## config.mk

```make
export PLATFORM = asap7
export DESIGN_NAME = mem_arbiter
export DESIGN_NICKNAME = d
export VERILOG_FILES = /design/src/rtl/mem_arbiter.sv
export SDC_FILE = /design/constraint.sdc
export NUM_CORES = 1
export LEC_CHECK = 0
export BUFFER_PORTS_ARGS = -buffer_cell BUFx4_ASAP7_75t_R
export CORE_ASPECT_RATIO = 1.5
export CORE_MARGIN = 1
export CORE_UTILIZATION = 46
export CORNER = TC
export DETAILED_ROUTE_END_ITERATION = 6
export PLACE_DENSITY = 0.86
export SETUP_SLACK_MARGIN = 20.0
export SYNTH_ARGS = -nofsm -noshare
export SYNTH_HDL_FRONTEND = slang
export SYNTH_SLANG_ARGS = --single-unit
export TNS_END_PERCENT = 1
```

## constraint.sdc

```tcl
# times in ps, capacitances in fF
create_clock -name clk -period 360 [get_ports clk]
set_clock_uncertainty 20 [all_clocks]
set_input_delay 72 -clock clk [delete_from_list [all_inputs] [get_ports clk]]
set_output_delay 72 -clock clk [all_outputs]
set_load 1 [all_outputs]
```

## src/rtl/mem_arbiter.sv

```systemverilog
// mem_arbiter: shares one single-port, big-endian, byte-addressed memory between
// an instruction-fetch requester (read-only) and a data load/store requester.
// Grants are combinational and the response is registered one cycle later.
// D normally wins a conflict. After MAX_DSTRK consecutive D grants while I waits,
// the next conflicting grant goes to I.
module mem_arbiter #(
    parameter int M         = 10,
    parameter int MAX_DSTRK = 3
) (
    input  logic           clk,
    input  logic           rst_n,
    input  logic           i_req,
    input  logic [2+M-1:0] i_addr,
    output logic           i_gnt,
    output logic           i_rvalid,
    output logic [31:0]    i_rdata,
    output logic           i_err,
    input  logic           d_req,
    input  logic           d_we,
    input  logic [2+M-1:0] d_addr,
    input  logic [3:0]     d_be,
    input  logic [31:0]    d_wdata,
    output logic           d_gnt,
    output logic           d_rvalid,
    output logic [31:0]    d_rdata,
    output logic           d_err,
    output logic [2+M-1:0] mem_address,
    output logic [31:0]    mem_mask,
    output logic           mem_wf,
    output logic [31:0]    mem_w,
    input  logic [31:0]    mem_v
);

    localparam int AW = 2 + M;
    // Streak counter is wide enough to hold MAX_DSTRK; never narrower than one bit.
    localparam int SW = (MAX_DSTRK < 1) ? 1 : $clog2(MAX_DSTRK + 1);
    localparam logic [SW-1:0] STRK_MAX = SW'(MAX_DSTRK);
    localparam logic [SW-1:0] STRK_ONE = SW'(32'd1);

    // Byte enables expand to a bit mask. be[3] selects the lowest-addressed byte,
    // which sits in the most significant lane of a big-endian word.
    function automatic logic [31:0] be_to_mask(input logic [3:0] be);
        return {{8{be[3]}}, {8{be[2]}}, {8{be[1]}}, {8{be[0]}}};
    endfunction

    // Any byte offset inside the word makes a word access misaligned.
    function automatic logic is_misaligned(input logic [AW-1:0] addr);
        return (addr[1:0] != 2'b00);
    endfunction

    logic          i_gnt_s;
    logic          d_gnt_s;
    logic          i_mis_s;
    logic          d_mis_s;
    logic [SW-1:0] streak_r;
    logic [SW-1:0] streak_nxt_s;
    logic          i_rvalid_r;
    logic          i_err_r;
    logic [31:0]   i_rdata_r;
    logic          d_rvalid_r;
    logic          d_err_r;
    logic [31:0]   d_rdata_r;

    assign i_mis_s = is_misaligned(i_addr);
    assign d_mis_s = is_misaligned(d_addr);

    // Arbitration. No grant is issued while reset is asserted.
    always_comb begin
        i_gnt_s = 1'b0;
        d_gnt_s = 1'b0;
        if (!rst_n) begin
            i_gnt_s = 1'b0;
            d_gnt_s = 1'b0;
        end else if (d_req && i_req) begin
            if (streak_r == STRK_MAX) begin
                i_gnt_s = 1'b1;
            end else begin
                d_gnt_s = 1'b1;
            end
        end else if (d_req) begin
            d_gnt_s = 1'b1;
        end else if (i_req) begin
            i_gnt_s = 1'b1;
        end else begin
            i_gnt_s = 1'b0;
            d_gnt_s = 1'b0;
        end
    end

    // Next streak value. It counts D grants that make a pending fetch wait.
    always_comb begin
        streak_nxt_s = streak_r;
        if (!i_req || i_gnt_s) begin
            streak_nxt_s = {SW{1'b0}};
        end else if (d_gnt_s) begin
            if (streak_r == STRK_MAX) begin
                streak_nxt_s = streak_r;
            end else begin
                streak_nxt_s = streak_r + STRK_ONE;
            end
        end else begin
            streak_nxt_s = streak_r;
        end
    end

    // Streak counter register.
    always_ff @(posedge clk or negedge rst_n) begin
        if (!rst_n) begin
            streak_r <= {SW{1'b0}};
        end else begin
            streak_r <= streak_nxt_s;
        end
    end

    // Memory port drive for the current winner. An idle cycle parks the address at 0.
    always_comb begin
        mem_address = {AW{1'b0}};
        mem_mask    = 32'h0000_0000;
        mem_wf      = 1'b0;
        if (d_gnt_s) begin
            mem_address = d_addr;
            mem_mask    = be_to_mask(d_be);
            mem_wf      = d_we & ~d_mis_s;
        end else if (i_gnt_s) begin
            mem_address = i_addr;
            mem_mask    = 32'h0000_0000;
            mem_wf      = 1'b0;
        end else begin
            mem_address = {AW{1'b0}};
            mem_mask    = 32'h0000_0000;
            mem_wf      = 1'b0;
        end
    end

    assign mem_w = d_wdata;
    assign i_gnt = i_gnt_s;
    assign d_gnt = d_gnt_s;

    // Fetch response: one-cycle pulse after a grant. Data holds between responses.
    always_ff @(posedge clk or negedge rst_n) begin
        if (!rst_n) begin
            i_rvalid_r <= 1'b0;
            i_err_r    <= 1'b0;
            i_rdata_r  <= 32'h0000_0000;
        end else begin
            i_rvalid_r <= i_gnt_s;
            i_err_r    <= i_gnt_s & i_mis_s;
            if (i_gnt_s) begin
                i_rdata_r <= i_mis_s ? 32'h0000_0000 : mem_v;
            end else begin
                i_rdata_r <= i_rdata_r;
            end
        end
    end

    // Data response: loads return the word, stores and faulted accesses return 0.
    always_ff @(posedge clk or negedge rst_n) begin
        if (!rst_n) begin
            d_rvalid_r <= 1'b0;
            d_err_r    <= 1'b0;
            d_rdata_r  <= 32'h0000_0000;
        end else begin
            d_rvalid_r <= d_gnt_s;
            d_err_r    <= d_gnt_s & d_mis_s;
            if (d_gnt_s) begin
                d_rdata_r <= (d_we || d_mis_s) ? 32'h0000_0000 : mem_v;
            end else begin
                d_rdata_r <= d_rdata_r;
            end
        end
    end

    assign i_rvalid = i_rvalid_r;
    assign i_err    = i_err_r;
    assign i_rdata  = i_rdata_r;
    assign d_rvalid = d_rvalid_r;
    assign d_err    = d_err_r;
    assign d_rdata  = d_rdata_r;

endmodule

```

==> out/qor.yml, run 1 <==
layout_common_cells: "BUFx4 (149), INVx1 (70), DFFASRHQNx1 (70), TIEHIx1 (70), OA21x2 (34)"
synth.largest_area_cell: "DFFASRHQNx1"
ir_drop_mv: 2.106
post_layout_nonfiller_instances: 685
wl_um: 1466
grt_usage: 0.1040
status: "complete, but fails checks"
htreeDepth: 3
gr-usage-m2: 0.1959
switching_share: 0.3164
seq_area_frac_synth: 0.4800
busiest_layer: "M3"
p_comb_frac: 0.319
cts_tree: "done"
m4_usage: 0.03794
finalNetCount: 679
crit_path_start_kind: "flop"
powerDensity_nw_per_um2: 7010
drc_errors: 0
final_common_cell: "BUFx4"
final-seq-area_sq_um: 26.54
fin_crit_sh: 1.007
numCtsBuffers: 9
wl_per_cell_um: 2.140
p_sw_mw: 0.1713
die_h_um: 15.43
postRouteAntennaNets: 0
port_buffers: 179
m4_length_um: 174
fin_crit_ps: 362.6
antenna_cells: 0
grt_max_degree: 74
worstSetupEndpointType: "primary output"
ios: 244
synth_area_sq_um: 55.29
grt_pass1_vias: 4443
rr_worst_depth: 5
gp_congestion: 0.5754
p_clk_frac: 0.306
seqPwrFrac: 0.375
multi_input_area_sq_um: 18.78
wl_m2_um: 425
critPathKind: "reg -> out"
worstPathRequired_ps: 268
ctsHoldBuffers: 0
initialDrtViolationCount: 114
hold_path_class: "in -> reg"
cp.arrival_ps: 271
insertion_delay_ps: 62
dp_cells: 662
synth_cell_types: 24
rsz0062_at_grt: "yes"
synth_cells: 397
synthTopCellsByArea: "DFFASRHQNx1 (48%), BUFx2 (10%), AO221x1 (8.4%), OA21x2 (6.3%), INVx1 (5.6%)"
synth_top_area_frac: 0.4800
worst_slack_ps: -2.606
worstMarginPinSlew_ps: 238.9
max_cap_violations: 0
clk_path_buf_depth: 2
fp.dieW_um: 10.95
ys_warn_count: 1
syn_area_per_cell_sq_um: 0.1393
num_vias: 4575
first_pass_iters: 4
hold_viol: 0
grt_pass1_wl_um: 2276
clkTransAtPathRegs_ps: 25
fp-row-count: 49
violations: "setup timing"
finalSetupViolations: 6
m3_usage: 0.2159
place_hpwl_um: 1057
fillerInstances: 561
root_buffer: "BUFx4"
finalMaxSlewViolations: 0
drive_gt1_frac: 0.5230
path_max_fanout: 20
vias_per_cell: 6.679
coreArea_sq_um: 117.9
max-slew-margin-rel: 0.2535
area_growth_pct: 39.72
p_leak_nw: 65.43
dieArea_sq_um: 168.9
fmax_mhz: 2758
cts_sinks: 70
post-route-util: 0.6553
initial_core_util: 0.4690
wl_m3_um: 743
power.internal_mw: 0.3701
grt-ovfl-total: 0
yosys_register_bits: 70
min_path_cells: 2
## path summary, 6_finish.rpt
| path | from | end | slack [ps] |
|---|---|---|---|
| max in group asynchronous | rst_n | i_rdata[1]$_DFFE_PN0P_ | 212 |
| min in group asynchronous | rst_n | d_rdata[15]$_DFFE_PN0P_ | 40 |
| min reg2reg | i_rdata[3]$_DFFE_PN0P_ | i_rdata[3]$_DFFE_PN0P_ | 50 |
| max reg2reg | streak_r[0]$_DFFE_PN0P_ | i_rdata[20]$_DFFE_PN0P_ | 55 |
| min | d_addr[1] | d_err$_DFF_PN0_ | 19 |
| max | streak_r[1]$_DFFE_PN0P_ | mem_address[1] | -3 |
## logic make-up after synthesis
logic type / share of synthesized area
AO/OA/AOI/OAI: 0.2389
buffers and inverters: 0.1859
flip-flops: 0.4800
other: 0.0007911
AND/OR/NAND/NOR: 0.09441
## layout make-up
cell class | count | area share
clock buffer | 11 | 0.01718
multi-input combinational | 163 | 0.2431
timing repair buffer | 197 | 0.2729
tap | 98 | 0.03700
inverter | 71 | 0.04039
tie | 70 | 0.03964
sequential | 70 | 0.3435
clock inverter | 5 | 0.006229
## per-layer routing
layer | part of all wire | up-vias
M2 | 0.29 | 2353
M3 | 0.51 | 444
M4 | 0.12 | 160
M7 | 0 | -
M1 | - | 1602
M5 | 0.080 | 16
M6 | 0.0027 | 0
## synthesized netlist by cell type (all sizes together)
cell type	number
AOI21	2
AND4	33
AO21	32
NAND2	4
AND2	5
OA211	1
AND3	1
OA21	34
INV	71
DFFASRHQN	70
AO32	12
AO221	32
NOR2	4
OAI21	1
NOR3	1
BUF	93
TIEHI	1
## sequential cells by signal, indices dropped and copies added (netlist names)
| name | count |
|---|---|
| d_err | 1 |
| d_rdata | 32 |
| d_rvalid | 1 |
| i_err | 1 |
| i_rdata | 32 |
| i_rvalid | 1 |
| streak_r | 2 |
## power by group through the flow
stage / clock, mW / combinational, mW / sequential [mW]
6_report: 0.166 / 0.173 / 0.203
5_1_grt: 0.173 / 0.181 / 0.204
4_1_cts: 0.166 / 0.173 / 0.203
3_5_place_dp: 0 / 0.166 / 0.209
3_3_place_gp: 0 / 0.164 / 0.208
2_1_floorplan: 0 / 0.0912 / 0.207
## timing repair
action,4_1_cts,5_1_grt
setup buffers,4,1
endpoints found under the setup margin,47,47
resized for setup,51,13
endpoints found under the hold margin,0,0
pin swaps,4,7
cloned,2,0
## per-stage QoR
step	hold WS [ps]	TNS [ps]	instance area, sq um	setup WS, ps	power [mW]
finish	19.44	-10.72	77.24	-2.606	0.5415
global route	16.61	-225.2	77.24	-11.09	0.5578
CTS	18.99	-4.333	76.97	-0.8444	0.5422
detailed placement	50.65	0	73.37	27.66	0.3746
global placement	50.27	0	73.37	31.52	0.3723
floorplan	30.84	0	58.31	51.48	0.2983
## worst max-delay path, cell delays in order (launching register included)
cell         delay [ps]
DFFASRHQNx1          67
NOR2x1               22
AOI21x1              20
BUFx10               32
AO32x1               34
BUFx4                26
No activity file was read; power rests on OpenSTA's default activity.
==> inputs of run 2 (changes only) <==
--- a/config.mk
+++ b/config.mk
@@ -8,10 +8,12 @@
 export BUFFER_PORTS_ARGS = -buffer_cell BUFx4_ASAP7_75t_R
 export CORE_ASPECT_RATIO = 1.5
 export CORE_MARGIN = 1
-export CORE_UTILIZATION = 46
+export CORE_UTILIZATION = 42
 export CORNER = TC
+export CTS_CLUSTER_SIZE = 14
 export DETAILED_ROUTE_END_ITERATION = 6
-export PLACE_DENSITY = 0.86
+export HOLD_SLACK_MARGIN = 3.0
+export PLACE_DENSITY = 0.83
 export SETUP_SLACK_MARGIN = 20.0
 export SYNTH_ARGS = -nofsm -noshare
 export SYNTH_HDL_FRONTEND = slang
==> constraint.sdc (replaced) <==
# times in ps, capacitances in fF
create_clock -name clk -period 310 [get_ports clk]
set_clock_uncertainty 20 [all_clocks]
set_input_delay 62 -clock clk [delete_from_list [all_inputs] [get_ports clk]]
set_output_delay 62 -clock clk [all_outputs]
set_load 1 [all_outputs]
==> run 2 against run 1 <==
Net effect: the flow still finishes with violations (setup timing); core utilization fell by 5.2 points; register-to-register slack got worse by 19 ps; die area rose by 8.0%; clock power rose by 22%; non-clock buffer count rose by 6; power rose by 18%; largest power group unchanged; combinational power rose by 15%; critical path depth did not move; final cell count rose by 1.3%; sequential power rose by 16%; sequential share of layout area barely moved; via count fell by 2.1%.
==> out/qor.yml, run 2 (synthesis results as in run 1) <==
dieArea_sq_um: 182.5
p_leak_nw: 64.19
fp-row-count: 51
finalSetupViolations: 47
cts_tree: "done"
grt_pass1_vias: 4421
ctsHoldBuffers: 0
drc_errors: 0
cts_sinks: 70
grt-ovfl-total: 0
power.internal_mw: 0.4520
ios: 244
max-slew-margin-rel: 0.6172
gp_congestion: 0.5776
worstPathRequired_ps: 228
rr_startpoint: "streak_r[0]$_DFFE_PN0P_"
powerDensity_nw_per_um2: 8263
postRouteAntennaNets: 0
place_hpwl_um: 1065
grt_pass1_wl_um: 2184
worst_slack_ps: -31.86
drive_gt1_frac: 0.5287
p_clk_frac: 0.319
r2r_slack_ps: 36
initial_core_util: 0.4323
num_vias: 4479
hold_path_class: "in -> reg"
final_common_cell: "BUFx4"
grt_max_degree: 74
critPathKind: "reg -> out"
fin_crit_ps: 341.9
fp.dieW_um: 11.37
port_buffers: 179
p_comb_frac: 0.311
antenna_cells: 0
violations: "setup timing"
rr_worst_depth: 7
min_path_cells: 2
dp_cells: 670
grt_usage: 0.09548
area_growth_pct: 39.56
layout_common_cells: "BUFx4 (176), INVx1 (70), DFFASRHQNx1 (70), TIEHIx1 (70), OA21x2 (34)"
setup-tns-final_ps: -1341
first_pass_iters: 4
die_h_um: 16.05
post_layout_nonfiller_instances: 694
whs_ps: 11.87
rsz0062_at_grt: "yes"
reg2reg_to: "d_rdata[8]$_DFFE_PN0P_"
finalNetCount: 684
seqPwrFrac: 0.370
switching_share: 0.2910
p_total_mw: 0.6376
coreArea_sq_um: 127.9
hold_viol: 0
cp.arrival_ps: 260
worstSetupEndpointType: "primary output"
numCtsBuffers: 9
fmax_mhz: 2925
fin_crit_sh: 1.103
root_buffer: "BUFx4"
status: "complete, but fails checks"
path_max_fanout: 20
clk_path_buf_depth: 2
max_cap_violations: 0
p_sw_mw: 0.1855
hold_path_end: "d_err$_DFF_PN0_"
vias_per_cell: 6.454
insertion_delay_ps: 62
worstMarginPinSlew_ps: 122.5
wl_um: 1437
crit_path_start_kind: "flop"
hold_start: "d_addr[1]"
ir_drop_mv: 2.390
htreeDepth: 3
initialDrtViolationCount: 156
clkTransAtPathRegs_ps: 22
finalMaxSlewViolations: 0
wl_per_cell_um: 2.071
## run 2: power by group through the flow
stage	combinational (mW)	clock, mW	sequential [mW]
floorplan	0.106	0	0.240
global placement	0.192	0	0.241
detailed placement	0.194	0	0.242
CTS	0.199	0.204	0.236
global route	0.208	0.213	0.237
finish	0.199	0.203	0.236
## run 2: what timing repair did
| action | 4_1_cts | 5_1_grt |
|---|---|---|
| setup buffers | 5 | 2 |
| gates cloned | 1 | 0 |
| setup endpoints to repair | 47 | 47 |
| endpoints found under the hold margin | 0 | 0 |
| pin swaps | 13 | 11 |
| gates resized for setup | 21 | 3 |
## run 2: per-layer routing
layer / vias to the layer above / global-route usage / part of all wire / routed length, um
M5: 10 / 0.04683 / 0.074 / 107
M1: 1610 / - / - / -
M6: 0 / 0.002193 / 0.0014 / 2
M4: 145 / 0.03657 / 0.12 / 172
M3: 379 / 0.2087 / 0.51 / 730
M2: 2335 / 0.1704 / 0.29 / 423
M7: - / 0 / 0 / 0
## run 2: per-stage QoR
stage          area, sq um  utilization  setup WS [ps]
4_1_cts              76.92       0.6015         -29.27
6_report             77.16       0.6033         -31.86
3_3_place_gp         73.89       0.5777          15.27
2_1_floorplan        58.31            -          13.57
3_5_place_dp         73.89       0.5777          12.76
5_1_grt              77.16       0.6033         -40.06
## run 2: final cells by class
cell class,count,area (sq um)
Clock inverter,1,0.08748
Timing Repair Buffer,203,20.86
Tie cell,70,3.062
Tap cell,102,2.974
Fill cell,652,50.74
Clock buffer,15,1.852
Sequential cell,70,26.54
Inverter,71,3.120
Multi-Input combinational cell,162,18.66
## run 2: critical path, stage by stage, from the launching register on
cell	delay (ps)
DFFASRHQNx1	65
BUFx3	25
OAI21x1	14
BUFx6f	28
AO32x1	35
BUFx4	26
## run 2: worst max-delay path by stage
stage | from | endpoint | slack, ps | cells past startpoint
after CTS | streak_r[1]$_DFFE_PN0P_ | mem_address[0] | -29 | 5
after global routing | streak_r[0]$_DFFE_PN0P_ | mem_address[3] | -40 | 5
after floorplan | streak_r[1]$_DFFE_PN0P_ | mem_mask[10] | 14 | 5
after global placement | rst_n | mem_address[1] | 15 | 6
after detailed placement | rst_n | mem_address[2] | 13 | 6
final | streak_r[0]$_DFFE_PN0P_ | mem_address[8] | -32 | 5
==> inputs of run 3 (changes only) <==
==> constraint.sdc (replaced) <==
# times in ps, capacitances in fF
create_clock -name clk -period 300 [get_ports clk]
set_clock_uncertainty 20 [all_clocks]
set_input_delay 60 -clock clk [delete_from_list [all_inputs] [get_ports clk]]
set_output_delay 60 -clock clk [all_outputs]
set_load 1 [all_outputs]
==> run 3 against run 2 <==
Net effect: the flow still finishes with violations (setup timing); register-to-register slack got worse by 13 ps; global-route usage hardly changed; sequential power up 3%; highest routed layer unchanged; largest power group unchanged; final area shrank 0.43%; die area unchanged; core utilization decreased by 0.26 points; clock power is 8% lower; sequential share of layout area grew 0.15 points; count of clock-buffer cells in the layout is 5 lower; first-iteration DRC count is 22% lower; routed wire length about the same.
==> out/qor.yml, run 3 (synthesis results as in run 1) <==
status: "complete, but fails checks"
violations: "setup timing"
ios: 244
p_leak_nw: 63.37
drc_errors: 0
post_layout_nonfiller_instances: 692
layout_common_cells: "BUFx4 (176), INVx1 (70), DFFASRHQNx1 (70), TIEHIx1 (70), OA21x2 (34)"
die_h_um: 16.05
place_hpwl_um: 1064
initialDrtViolationCount: 121
dp_cells: 670
clkTransAtPathRegs_ps: 24
cts_tree: "done"
insertion_delay_ps: 62
postRouteAntennaNets: 0
coreArea_sq_um: 127.9
final_common_cell: "BUFx4"
num_vias: 4457
wl_um: 1436
root_buffer: "BUFx4"
dieArea_sq_um: 182.5
grt_pass1_wl_um: 2188
hold_viol: 0
finalSetupViolations: 47
port_buffers: 179
grt-ovfl-total: 0
rr_worst_depth: 7
max_stage_delay_ps: 64
vias_per_cell: 6.441
rsz0062_at_grt: "yes"
powerDensity_nw_per_um2: 8266
grt_pass1_vias: 4346
fin_crit_sh: 1.127
fp.dieW_um: 11.37
crit_path_top_delay_cell: "DFFASRHQNx1"
gp_congestion: 0.5677
path_max_fanout: 13
numCtsBuffers: 9
worst_slack_ps: -38.20
max_cap_violations: 0
cp.arrival_ps: 258
critPathKind: "reg -> out"
crit_path_start_kind: "flop"
fin_crit_ps: 338.2
clk_path_buf_depth: 2
finalMaxSlewViolations: 0
fmax_mhz: 2957
fp-row-count: 51
p_total_mw: 0.6350
worstMarginPinSlew_ps: 133.0
first_pass_iters: 4
hold_path_class: "in -> async"
worstPathCellList: "NOR2x1 > AOI21x1 > BUFx6f > AND3x1 > BUFx4"
grt_max_degree: 74
ctsHoldBuffers: 0
area_growth_pct: 38.95
initial_core_util: 0.4323
worstPathRequired_ps: 220
grt_usage: 0.09522
htreeDepth: 3
max-slew-margin-rel: 0.5845
worstSetupEndpointType: "primary output"
cts_sinks: 70
antenna_cells: 0
r2r_slack_ps: 23
drive_gt1_frac: 0.5271
whs_ps: 7.142
ir_drop_mv: 2.812
finalNetCount: 682
wl_per_cell_um: 2.075
[run 3: changes by cell type in the layout (fill, tap and decap cells not counted), sizes merged]
cell / previous run / this run
INV: 72 / 77
BUF: 218 / 211
[run 3: layout make-up]
type	instances	area (sq um)
Sequential cell	70	26.54
Tie cell	70	3.062
Clock buffer	10	1.123
Tap cell	102	2.974
Timing Repair Buffer	201	20.81
Multi-Input combinational cell	162	18.66
Fill cell	667	51.07
Inverter	71	3.120
Clock inverter	6	0.5395
[run 3: final timing paths]
path | start | endpoint
max | streak_r[0]$_DFFE_PN0P_ | mem_wf
min | rst_n | d_rdata[15]$_DFFE_PN0P_
max reg2reg | streak_r[1]$_DFFE_PN0P_ | i_rdata[21]$_DFFE_PN0P_
min reg2reg | i_rdata[3]$_DFFE_PN0P_ | i_rdata[3]$_DFFE_PN0P_
max in group asynchronous | rst_n | i_rdata[2]$_DFFE_PN0P_
min in group clk | d_addr[0] | d_err$_DFF_PN0_
[run 3: repair_timing]
action / 4_1_cts / 5_1_grt
setup buffers: 5 / 0
pin swaps: 9 / 5
gates cloned: 1 / 0
endpoints found under the hold margin: 0 / 0
gates resized for setup: 14 / 8
endpoints found under the setup margin: 79 / 73
[run 3: where the power goes]
group / leakage [nW] / switching [mW] / internal [mW] / total, mW
Sequential: 11.3 / 0.00842 / 0.235 / 0.243
Clock: 2.02 / 0.108 / 0.0778 / 0.186
Combinational: 50.0 / 0.0878 / 0.118 / 0.206
[run 3: critical path: cells and delay by family (launching register included)]
family	cells	cell delay [ps]
simple gates	2	47
flops	1	64
buf+inv	2	56
compound gates	1	27
[run 3: metrics by stage]
stage               utilization  setup TNS (ps)  worst slack (ps)  area [sq um]
finish                   0.6007           -1700            -38.20         76.82
global route             0.6007           -2216            -50.19         76.82
CTS                      0.5994           -1673            -39.73         76.66
detailed placement       0.5800          -2.008           -0.8231         74.18
global placement         0.5800               0             2.895         74.18
floorplan                     -               0             15.92         58.60
[run 3: per-layer routing]
layer  track usage  wire length, um  up-vias
M2          0.1826              441     2306
M1               -                -     1606
M4         0.03816              173      156
M6        0.003289                3        0
M7               0                0        -
M3          0.1966              714      375
M5         0.04683              103       14
